===== config.mk =====
export PLATFORM = asap7
export DESIGN_NAME = forward_ctrl
export DESIGN_NICKNAME = d
export VERILOG_FILES = /design/src/rtl/forward_ctrl.sv
export SDC_FILE = /design/constraint.sdc
export NUM_CORES = 1
export LEC_CHECK = 0
export BUFFER_PORTS_ARGS = -buffer_cell BUFx2_ASAP7_75t_R
export CAP_MARGIN = 20
export CORE_MARGIN = 2.5
export CORE_UTILIZATION = 35
export CORNER = BC
export CTS_BUF_LIST = BUFx8_ASAP7_75t_R
export DETAILED_ROUTE_END_ITERATION = 10
export GPL_ROUTABILITY_DRIVEN = 0
export PLACE_DENSITY = 0.55
export SLEW_MARGIN = 20
export SYNTH_ARGS = -nofsm -noshare
export SYNTH_HDL_FRONTEND = slang
export SYNTH_SLANG_ARGS = --single-unit

===== constraint.sdc =====
# times in ps, capacitances in fF
create_clock -name clk -period 270 [get_ports clk]
set_input_delay 27 -clock clk [delete_from_list [all_inputs] [get_ports clk]]
set_output_delay 27 -clock clk [all_outputs]
set_load 2 [all_outputs]

===== src/rtl/forward_ctrl.sv =====
// Operand-forwarding and load-use hazard control for the EX-stage operand muxes.
// Tracks destination tags for EX and MEM and registers the mux selects on each ID->EX advance.
package forward_ctrl_pkg;
  typedef enum logic [1:0] {
    ZERO    = 2'd0,
    DEFAULT = 2'd1,
    TOP     = 2'd2,
    BOTTOM  = 2'd3
  } cmd_t;
endpackage

module forward_ctrl
  import forward_ctrl_pkg::*;
#(
  parameter int REG_W = 5,
  parameter int NREGS = 32
) (
  input  logic             clk,
  input  logic             rst,
  input  logic             hold,
  input  logic             flush,
  input  logic             id_valid,
  input  logic [REG_W-1:0] id_rs1,
  input  logic [REG_W-1:0] id_rs2,
  input  logic             id_rs1_used,
  input  logic             id_rs2_used,
  input  logic [REG_W-1:0] id_rd,
  input  logic             id_rd_we,
  input  logic             id_is_load,
  output logic             stall,
  output logic             ex_valid,
  output cmd_t             ex_cmd1,
  output cmd_t             ex_cmd2
);

  if (NREGS > (1 << REG_W)) begin : g_bad_params
    $error("forward_ctrl: NREGS does not fit in REG_W bits");
  end

  logic             ex_valid_q, ex_we_q, ex_load_q;
  logic [REG_W-1:0] ex_rd_q;
  logic             mem_valid_q, mem_we_q;
  logic [REG_W-1:0] mem_rd_q;
  cmd_t             ex_cmd1_q, ex_cmd2_q;

  cmd_t             sel1_d, sel2_d;
  logic             ex_hit1, ex_hit2, mem_hit1, mem_hit2;
  logic             ex_load_live;

  assign ex_hit1  = ex_valid_q  && ex_we_q  && (ex_rd_q  == id_rs1);
  assign ex_hit2  = ex_valid_q  && ex_we_q  && (ex_rd_q  == id_rs2);
  assign mem_hit1 = mem_valid_q && mem_we_q && (mem_rd_q == id_rs1);
  assign mem_hit2 = mem_valid_q && mem_we_q && (mem_rd_q == id_rs2);

  // rs==0 resolves to ZERO before any tag compare, so rd=0 entries never forward.
  always_comb begin
    sel1_d = DEFAULT;
    if (id_rs1_used) begin
      if (id_rs1 == '0)  sel1_d = ZERO;
      else if (ex_hit1)  sel1_d = TOP;
      else if (mem_hit1) sel1_d = BOTTOM;
    end
  end

  always_comb begin
    sel2_d = DEFAULT;
    if (id_rs2_used) begin
      if (id_rs2 == '0)  sel2_d = ZERO;
      else if (ex_hit2)  sel2_d = TOP;
      else if (mem_hit2) sel2_d = BOTTOM;
    end
  end

  assign ex_load_live = ex_valid_q && ex_load_q && ex_we_q && (ex_rd_q != '0);
  assign stall = id_valid && ex_load_live &&
                 ((id_rs1_used && (id_rs1 == ex_rd_q)) ||
                  (id_rs2_used && (id_rs2 == ex_rd_q)));

  always_ff @(posedge clk) begin
    if (rst) begin
      ex_valid_q  <= 1'b0;
      ex_we_q     <= 1'b0;
      ex_load_q   <= 1'b0;
      ex_rd_q     <= '0;
      mem_valid_q <= 1'b0;
      mem_we_q    <= 1'b0;
      mem_rd_q    <= '0;
      ex_cmd1_q   <= DEFAULT;
      ex_cmd2_q   <= DEFAULT;
    end else if (flush) begin
      ex_valid_q  <= 1'b0;
      mem_valid_q <= 1'b0;
      ex_cmd1_q   <= DEFAULT;
      ex_cmd2_q   <= DEFAULT;
    end else if (!hold) begin
      mem_valid_q <= ex_valid_q;
      mem_we_q    <= ex_we_q;
      mem_rd_q    <= ex_rd_q;
      if (id_valid && !stall) begin
        ex_valid_q <= 1'b1;
        ex_we_q    <= id_rd_we;
        ex_load_q  <= id_is_load;
        ex_rd_q    <= id_rd;
        ex_cmd1_q  <= sel1_d;
        ex_cmd2_q  <= sel2_d;
      end else begin
        ex_valid_q <= 1'b0;
        ex_we_q    <= 1'b0;
        ex_load_q  <= 1'b0;
        ex_cmd1_q  <= DEFAULT;
        ex_cmd2_q  <= DEFAULT;
      end
    end
  end

  assign ex_valid = ex_valid_q;
  assign ex_cmd1  = ex_cmd1_q;
  assign ex_cmd2  = ex_cmd2_q;

endmodule


== Word-level counts from Yosys, hierarchy flattened ==
Index checks and enable logic that the tools add are counted.
Word-level totals
  RAM bits: 0
  flip-flop bits (word level): 19
  latch bits: 0
  logic and storage cells: 52
  memories: 0
  ROM bits: 0
Cells by class
  divide/modulo/power cells: 0
  bitwise gates (word level): 2
  shift operators: 0
  add/subtract/negate cells: 0
  eq/ne operators: 6
  multipliers: 0
  muxes and demuxes: 13
  order comparisons: 0
  reductions and logical operators: 22
Operators by type and width (number)
  5-bit == test: 6
  2-bit 2-to-1 mux: 10
  1-bit logical AND: 14
  5-bit logical NOT: 2
  5-bit nonzero test: 1
  1-bit 2-to-1 mux: 3
  3-bit AND reduction: 1
  1-bit NOT: 2
  2-bit AND reduction: 1
  2-bit OR reduction: 1
  1-bit logical NOT: 1
  1-bit logical OR: 1

== Logic depth before layout (Yosys ltp) ==
Gate-level depths: netlist (run 1).
  depth in word-level cells: 8
  mapped depth: 7

== Worst setup path before layout (run 1) ==
OpenSTA, ideal clock, no wires.
  kind: register to register
  from: reg ex_rd_q[1]
  to: reg ex_rd_q[0]
  path buffers: 0
  data required time: 259.9 ps
  data arrival time: 192.7 ps
  path slack: 67.2 ps
  cell stages (with the launch flop): 6
  path through: DFFHQNx1 XNOR2x1 OR5x2 OA221x2 OR2x2 OA211x2
Between the ends
  word-level cells in the longest chain between the ends: 7
  elaborated cells on any way between the ends: 12
  those cells by class: 2 x eq/ne; 10 x reduce/logical
Ends and longest elaborated chain
  start, declared: line 41  | logic [REG_W-1:0] ex_rd_q;
  start signal, assigned: line 103  | ex_rd_q <= id_rd;
  5-bit == test, or another cell as far along: line 76  | ((id_rs1_used && (id_rs1 == ex_rd_q)) ||
  1-bit logical AND, on equally long branches: line 76, 74, 77
  1-bit logical OR / 1-bit logical AND (equally long branches): line 76, 75
  1-bit logical AND *: line 75  | assign stall = id_valid && ex_load_live &&
  1-bit logical NOT *: line 99  | if (id_valid && !stall) begin
  1-bit logical AND *: line 99
  3-bit AND reduction (no source line) *
Every way passes the cells marked *; elsewhere a longest branch is shown, timed or not.
A chain may end at the register's enable or synchronous reset.

== Final worst setup path (run 1) ==
  from: reg ex_rd_q[2]
  to: out stall
Between the ends
  word-level cells in the longest chain between the ends: 4
  elaborated cells on any way between the ends: 9
  those cells by class: 2 x eq/ne; 7 x reduce/logical
Ends and longest elaborated chain
  5-bit == test, or another cell as far along: line 76
  1-bit logical AND, on equally long branches: line 76, 74, 77
  1-bit logical OR / 1-bit logical AND (equally long branches): line 76, 75
  1-bit logical AND *: line 75
  end, declared: line 30  | output logic stall,
Marks and branches as above.

==> results of run 1 <==
-- layer usage --
| layer | global-route usage | vias up |
|---|---|---|
| M1 | - | 498 |
| M2 | 0.0665 | 625 |
| M3 | 0.0512 | 57 |
| M4 | 0.0143 | 21 |
| M5 | 0.0215 | 0 |
| M6 | 0 | 0 |
| M7 | 0 | - |
-- stage by stage --
stage / hold slack, ps / setup WS [ps] / instances
after floorplan: 31.8 / 67.2 / 129
after global placement: 35.2 / 61.3 / 204
after detailed placement: 35.5 / 58.8 / 204
after CTS: 7.99 / 28.1 / 208
after global routing: 6.42 / 23.2 / 208
final: 7.84 / 28.5 / 208
-- layout make-up --
class | count | area, um^2 | share of cell area
clock buffer | 3 | 0.525 | 0.0252
clock inverter | 1 | 0.0437 | 0.00210
inverter | 19 | 0.846 | 0.0406
multi-input combinational | 87 | 10.3 | 0.495
sequential | 19 | 5.54 | 0.266
tap | 50 | 1.46 | 0.0699
timing repair buffer | 29 | 2.11 | 0.101
-- where the power goes --
part	total, uW	switching (uW)	internal [uW]
clock	87.5	36.2	51.3
combinational	50.3	20.5	29.7
sequential	118	6.12	112
-- synth_stat cells --
cell      instances
DFFHQNx1         19
INVx1            18
OA211x2          10
NAND2x1           9
XNOR2x2           8
NOR2x1            6
OR2x2             6
XNOR2x1           6
OR5x1             5
AND3x1            4
AOI21x1           4
AND2x2            3
AO21x1            3
BUFx2             3
XOR2x2            3
AND4x1            2
AO32x1            2
AOI22x1           2
OA21x2            2
OAI21x1           2
AND5x1            1
AO22x1            1
BUFx6f            1
INVx2             1
NAND2x2           1
OA221x2           1
OA222x2           1
OA22x2            1
OAI22x1           1
OR3x1             1
OR4x1             1
OR5x2             1
-- critical path, stage by stage (launching register included) --
cell,delay (ps)
DFFHQNx1,54
XNOR2x2,31
OR5x1,40
OA22x2,31
INVx2,8
BUFx2,15
-- registers in the layout (all words and copies together) (netlist names) --
register	flops
mem_valid_q	1
ex_valid	1
ex_rd_q	5
mem_rd_q	5
ex_cmd1	2
ex_cmd2	2
ex_load_q	1
ex_we_q	1
mem_we_q	1
-- path summary, 6_finish.rpt --
kind              startpoint         end  slack (ps)
setup / recovery  ex_rd_q[2]       stall          29
hold / removal    id_is_load   ex_load_q           8
setup reg to reg  ex_rd_q[1]  ex_rd_q[4]          65
hold reg to reg   ex_cmd2[0]  ex_cmd2[0]          36
-- cells by family after synthesis --
logic type | Yosys count | synth area share
buf+inv | 23 | 0.0709
simple gates | 40 | 0.224
flops | 19 | 0.325
xor+xnor | 17 | 0.165
compound gates | 30 | 0.216
==> impl_metrics.ini, run 1 <==
[outcome]
status = complete, no violations

[detailed_routing]
dr_wl_m3_um = 155
drtIter0Drc = 14
wirelength_um = 377
viasPerCell = 5.77
routed.top_layer = M5
vias = 1201
firstDrtPassIters = 4
wl_per_cell_um = 1.81
dr_wl_m4_um = 27
wl_m2_um = 156
ant_nets = 0
drc = 0

[logic_synthesis]
ys_ff_latch = 19
seq_area_frac_synth = 0.325
synth_area_leader_cell = DFFHQNx1
synth_top_area_share = 0.325
syn_inst = 129
netlist_area_um2 = 17.1
ys_warn_count = 1
syn_nets = 153
yosys-top-cells-area = DFFHQNx1 (32%), XNOR2x2 (7.5%), OA211x2 (6.8%)
synth_cell_types = 32
syn_avg_cell_area_um2 = 0.132

[sta]
rsz0062_at_grt = no
slew_headroom = 0.844
setup_violations = 0
fin_skew_ps = 1.34
fmax_mhz = 4140
layout_min_cycle_time_ps = 241
hold_violations = 0
finalMaxSlewViolations = 0
fin_setup_tns_ps = 0
period_share = 0.894
worstMarginPinSlew_ps = 49.9

[cells_and_area]
area_growth_pct = 22.1
mostFrequentLayoutCell = BUFx2
drive_gt1_frac = 0.443
nFillCells = 256
fin_area_um2 = 20.8
utilization = 0.447
insertedDiodeCount = 0
layout.nets = 183
layout_common_cells = BUFx2 (29), INVx1 (19), DFFHQNx1 (19)

[global_route]
grt_max_degree = 13
first_global_vias = 1144
groute.usage.overall = 0.0311
gr-total-overflow = 0
grt_pass1_wl_um = 575

[floorplanning]
ioPinCount = 30
die_width_um = 12.0
dieArea_um2 = 144
fp.dieH_um = 12.0
coreArea_um2 = 46.7
initial_core_util = 0.366
rows = 25

[power_and_ir_drop]
p_leak_uw = 0.0131
power_density_nw_per_um2 = 12300
ir_worst_vdd_uv = 3450
finalPower_uw = 256

[clock_tree]
cts_buffers = 3
cts_setup_buffers = 0
path_clk_slew_ps = 12
cts_resized = 0
clock_sinks = 19
ctsHoldBuffers = 0
ctsRootBufferMaster = BUFx8
cts.path.max_buffers = 2
cts_tree = built
clk_latency_ps = 34
htreeDepth = 1

[critical_path]
start_kind = flip-flop
rr_worst_depth = 5
worst-path-max-fanout = 5
cp.required_ps = 243
worstSetupPathType = flip-flop to output pin
end_kind = output pin
cp.arrival_ps = 214

[placed_design]
placed_area_um2 = 20.3
dpl.hpwl_um = 324
numPortBuffers = 29

[min_path]
hold_depth = 2
hp-class = primary input to flip-flop

[flow_run]
timing.max_cap.violations = 0
Note: power is estimated with default switching activity, not from simulation.
==> run 2: changes to the inputs <==
REMOVE_ABC_BUFFERS = 1   (was default)
==> run 2 against run 1 <==
Power barely moved. Clock-buffer cell count stayed put. Critical path depth stayed put. First-iteration DRC count rose to 2.7 times the previous value. Worst hold slack improved by 0.66 ps. Sequential cell count stayed put. Sequential share of layout area unchanged. Die area unchanged. Clock skew shrank 0.44 ps. Critical endpoint unchanged. Largest cell class unchanged. Highest routed layer unchanged.
==> impl_metrics.ini, run 2 (synthesis results as in run 1) <==
[sta]
slew_headroom = 0.838
fin_skew_ps = 0.894
fmax_mhz = 4140
rsz0062_at_grt = no
finalMaxSlewViolations = 0
worstMarginPinSlew_ps = 51.7
period_share = 0.894
layout_min_cycle_time_ps = 241
fin_setup_tns_ps = 0
hold_violations = 0
worst_slack_ps = 28.7
setup_violations = 0

[placed_design]
place_ws_ps = 59.4
dpl.hpwl_um = 327
numPortBuffers = 29
placed_area_um2 = 20.3

[detailed_routing]
drc = 0
vias = 1213
viasPerCell = 5.83
ant_nets = 0
wirelength_um = 383
drtIter0Drc = 38
wl_per_cell_um = 1.84
firstDrtPassIters = 2

[clock_tree]
clock_sinks = 19
ctsHoldBuffers = 0
cts_tree = built
cts_resized = 0
cts_setup_buffers = 0
cts_buffers = 3
cts.path.max_buffers = 2
clk_latency_ps = 34
path_clk_slew_ps = 11
ctsRootBufferMaster = BUFx8
htreeDepth = 1

[global_route]
first_global_vias = 1187
grt_pass1_wl_um = 600
gr-total-overflow = 0
groute.usage.overall = 0.0323
grt_max_degree = 13

[critical_path]
end_kind = output pin
worst-path-max-fanout = 5
crit_path_start = ex_rd_q[2]
cp.arrival_ps = 214
worstSetupPathType = flip-flop to output pin
cp.required_ps = 243
start_kind = flip-flop
worstReg2RegStart = ex_rd_q[2]

[floorplanning]
ioPinCount = 30
initial_core_util = 0.366
fp.dieH_um = 12.0
coreArea_um2 = 46.7
dieArea_um2 = 144
die_width_um = 12.0
rows = 25

[cells_and_area]
area_growth_pct = 22.1
drive_gt1_frac = 0.443
layout.nets = 183
insertedDiodeCount = 0
layout_common_cells = BUFx2 (29), INVx1 (19), DFFHQNx1 (19)
reg_top3 = ex_rd_q (5), mem_rd_q (5)
fin_area_um2 = 20.8
mostFrequentLayoutCell = BUFx2

[power_and_ir_drop]
power_density_nw_per_um2 = 12300
ir_worst_vdd_uv = 3260
switching_share = 0.246
p_leak_uw = 0.0131
p_clk_frac = 0.342
seq_power_share = 0.461
p_switching_uw = 63.0
finalPower_uw = 256
internal_power_uw = 193
power_frac_comb = 0.197

[min_path]
hp-start = id_is_load
hp-class = primary input to flip-flop

[outcome]
status = complete, no violations

[flow_run]
timing.max_cap.violations = 0
## run 2: final timing paths
path / to / slack, ps / cells past startpoint
setup / recovery: stall / 29 / 5
hold / removal: ex_load_q / 8 / 2
setup reg to reg: ex_rd_q[0] / 67 / 5
hold reg to reg: ex_cmd2[0] / 36 / 1
## run 2: per-layer routing
layer	track usage	vias up	wire length (um)
M3	0.0565	60	167
M4	0.0141	19	32
M5	0.0226	0	34
M1	-	496	-
M2	0.0659	638	148
M6	0	0	0
M7	0	-	0
## run 2: per-stage QoR
step / std cells / util / hold slack, ps
2_1_floorplan: 125 / - / 31.6
3_3_place_gp: 204 / 0.435 / 35.2
3_5_place_dp: 204 / 0.435 / 35.3
4_1_cts: 208 / 0.447 / 8.05
5_1_grt: 208 / 0.447 / 7.52
6_report: 208 / 0.447 / 8.50
## run 2: worst max-delay path, cell delays in order, from the launching register on
cell      delay [ps]
DFFHQNx1          54
XNOR2x2           31
OR5x1             40
OA22x2            31
INVx2              8
BUFx2             15
## run 2: final cells by class
cell class,instances,area (um^2)
Sequential cell,19,5.54
Timing Repair Buffer,29,2.11
Multi-Input combinational cell,87,10.3
Fill cell,258,25.8
Clock inverter,1,0.0437
Inverter,19,0.846
Tap cell,50,1.46
Clock buffer,3,0.525
## run 2: power by group through the flow
stage	sequential, uW	clock (uW)	combinational (uW)
finish	118	87.6	50.4
global route	118	91.2	52.5
CTS	118	87.6	50.6
detailed placement	121	0	50.4
global placement	121	0	50.2
floorplan	120	0	35.2
==> run 3: changes to the inputs <==
CELL_PAD_IN_SITES_DETAIL_PLACEMENT = 0   (was default)
CELL_PAD_IN_SITES_GLOBAL_PLACEMENT = 2   (was default)
CORE_MARGIN = 1   (was 2.5)
MAX_ROUTING_LAYER = M5   (was default)
PLACE_DENSITY = 0.79   (was 0.55)
==> run 3 against run 2 <==
Setup slack got worse by 1.2 ps. Power increased by 2.0%. Sequential cell count unchanged. Sequential share of layout area decreased by 0.056 points. Critical endpoint unchanged.
==> impl_metrics.ini, run 3 (synthesis results as in run 1) <==
[cells_and_area]
nFillCells = 258
layout_common_cells = BUFx2 (29), DFFHQNx1 (19), INVx1 (18)
layout.nets = 183
area_growth_pct = 22.4
drive_gt1_frac = 0.449
utilization = 0.448
regArea_um2 = 5.54
multi_input_area_um2 = 10.3
insertedDiodeCount = 0
reg_top3 = ex_rd_q (5), mem_rd_q (5)
mostFrequentLayoutCell = BUFx2

[critical_path]
worstReg2RegEnd = ex_rd_q[0]
cp_slowest_cell = DFFHQNx1
worstSetupPathType = flip-flop to output pin
crit_buf_inv = 2
crit_chain = XNOR2x2, OR5x1, OA22x2, INVx2, BUFx2
cp_top_family = flip-flops
cp.arrival_ps = 215
worst_path_largest_cell_delay_ps = 55
crit_path_start = ex_rd_q[2]
end_kind = output pin
endpoint = stall
path_depth = 5
worstReg2RegStart = ex_rd_q[1]
rr_worst_depth = 5
cp.required_ps = 243
start_kind = flip-flop
worst-path-max-fanout = 5
r2r_slack_ps = 64

[detailed_routing]
firstDrtPassIters = 2
ant_nets = 0
viasPerCell = 6.02
drtIter0Drc = 17
wirelength_um = 343
drc = 0
wl_per_cell_um = 1.65
vias = 1253

[power_and_ir_drop]
ir_worst_vdd_uv = 4410
power_density_nw_per_um2 = 12500
p_clk_frac = 0.355
seq_power_share = 0.451
switching_share = 0.256
p_switching_uw = 66.9
finalPower_uw = 261
power_frac_comb = 0.194
p_leak_uw = 0.0131
internal_power_uw = 194

[global_route]
grt_max_degree = 13
grt_pass1_wl_um = 558
groute.usage.overall = 0.0717
first_global_vias = 1277
gr-total-overflow = 0

[min_path]
hp-start = id_is_load
hp-class = primary input to flip-flop

[sta]
fmax_mhz = 4120
worstMarginPinSlew_ps = 50.2
layout_min_cycle_time_ps = 242
hold-worst-slack_ps = 8.12
setup_violations = 0
fin_setup_tns_ps = 0
rsz0062_at_grt = no
hold_violations = 0
period_share = 0.898
slew_headroom = 0.843
fin_skew_ps = 1.42
finalMaxSlewViolations = 0

[clock_tree]
cts_resized = 0
cts_buffers = 3
cts_setup_buffers = 0
ctsHoldBuffers = 0
htreeDepth = 1
path_clk_slew_ps = 12
cts.path.max_buffers = 2
ctsRootBufferMaster = BUFx8
clock_sinks = 19
clk_latency_ps = 34
cts_tree = built

[floorplanning]
fp.dieH_um = 8.98
rows = 25
coreArea_um2 = 46.7
die_width_um = 8.98
ioPinCount = 30
dieArea_um2 = 80.7
initial_core_util = 0.366

[flow_run]
timing.max_cap.violations = 0

[outcome]
status = complete, no violations

[placed_design]
numPortBuffers = 29
dpl.hpwl_um = 282
-- run 3: worst reg2reg max path: stages, from the launching register on --
cell,delay (ps)
DFFHQNx1,55
XNOR2x1,23
OR5x2,47
OA221x2,37
OR2x2,21
OA211x2,24
-- run 3: layout make-up --
cell class / count / area share
clock buffer: 3 / 0.0251
clock inverter: 1 / 0.00419
inverter: 19 / 0.0405
multi-input combinational: 87 / 0.494
sequential: 19 / 0.265
tap: 50 / 0.0698
timing repair buffer: 29 / 0.101
-- run 3: power groups by stage --
| stage | clock [uW] | combinational [uW] | sequential, uW |
|---|---|---|---|
| 2_1_floorplan | 0 | 35.2 | 120 |
| 3_3_place_gp | 0 | 50.3 | 121 |
| 3_5_place_dp | 0 | 50.4 | 121 |
| 4_1_cts | 93.6 | 50.7 | 118 |
| 5_1_grt | 96.0 | 52.5 | 118 |
| 6_report | 92.7 | 50.6 | 118 |
-- run 3: worst min-delay path by stage --
stage / to / slack [ps] / cells past startpoint
2_1_floorplan: ex_valid / 32 / 2
3_3_place_gp: ex_cmd2[0] / 35 / 1
3_5_place_dp: ex_cmd2[0] / 36 / 1
4_1_cts: ex_load_q / 8 / 2
5_1_grt: ex_load_q / 8 / 2
6_report: ex_load_q / 8 / 2
-- run 3: per-layer routing --
metal	vias up	wire length, um	GRT usage
M5	0	16	0.0192
M4	18	23	0.0194
M7	-	0	-
M2	677	145	0.122
M1	498	-	-
M3	60	157	0.107
M6	0	0	-
-- run 3: stage by stage --
stage	area (um^2)	cells	worst slack, ps
after global routing	20.9	208	22.7
after floorplan	16.7	125	67.1
after detailed placement	20.3	204	58.2
after global placement	20.3	204	61.5
final	20.9	208	27.5
after CTS	20.9	208	27.3
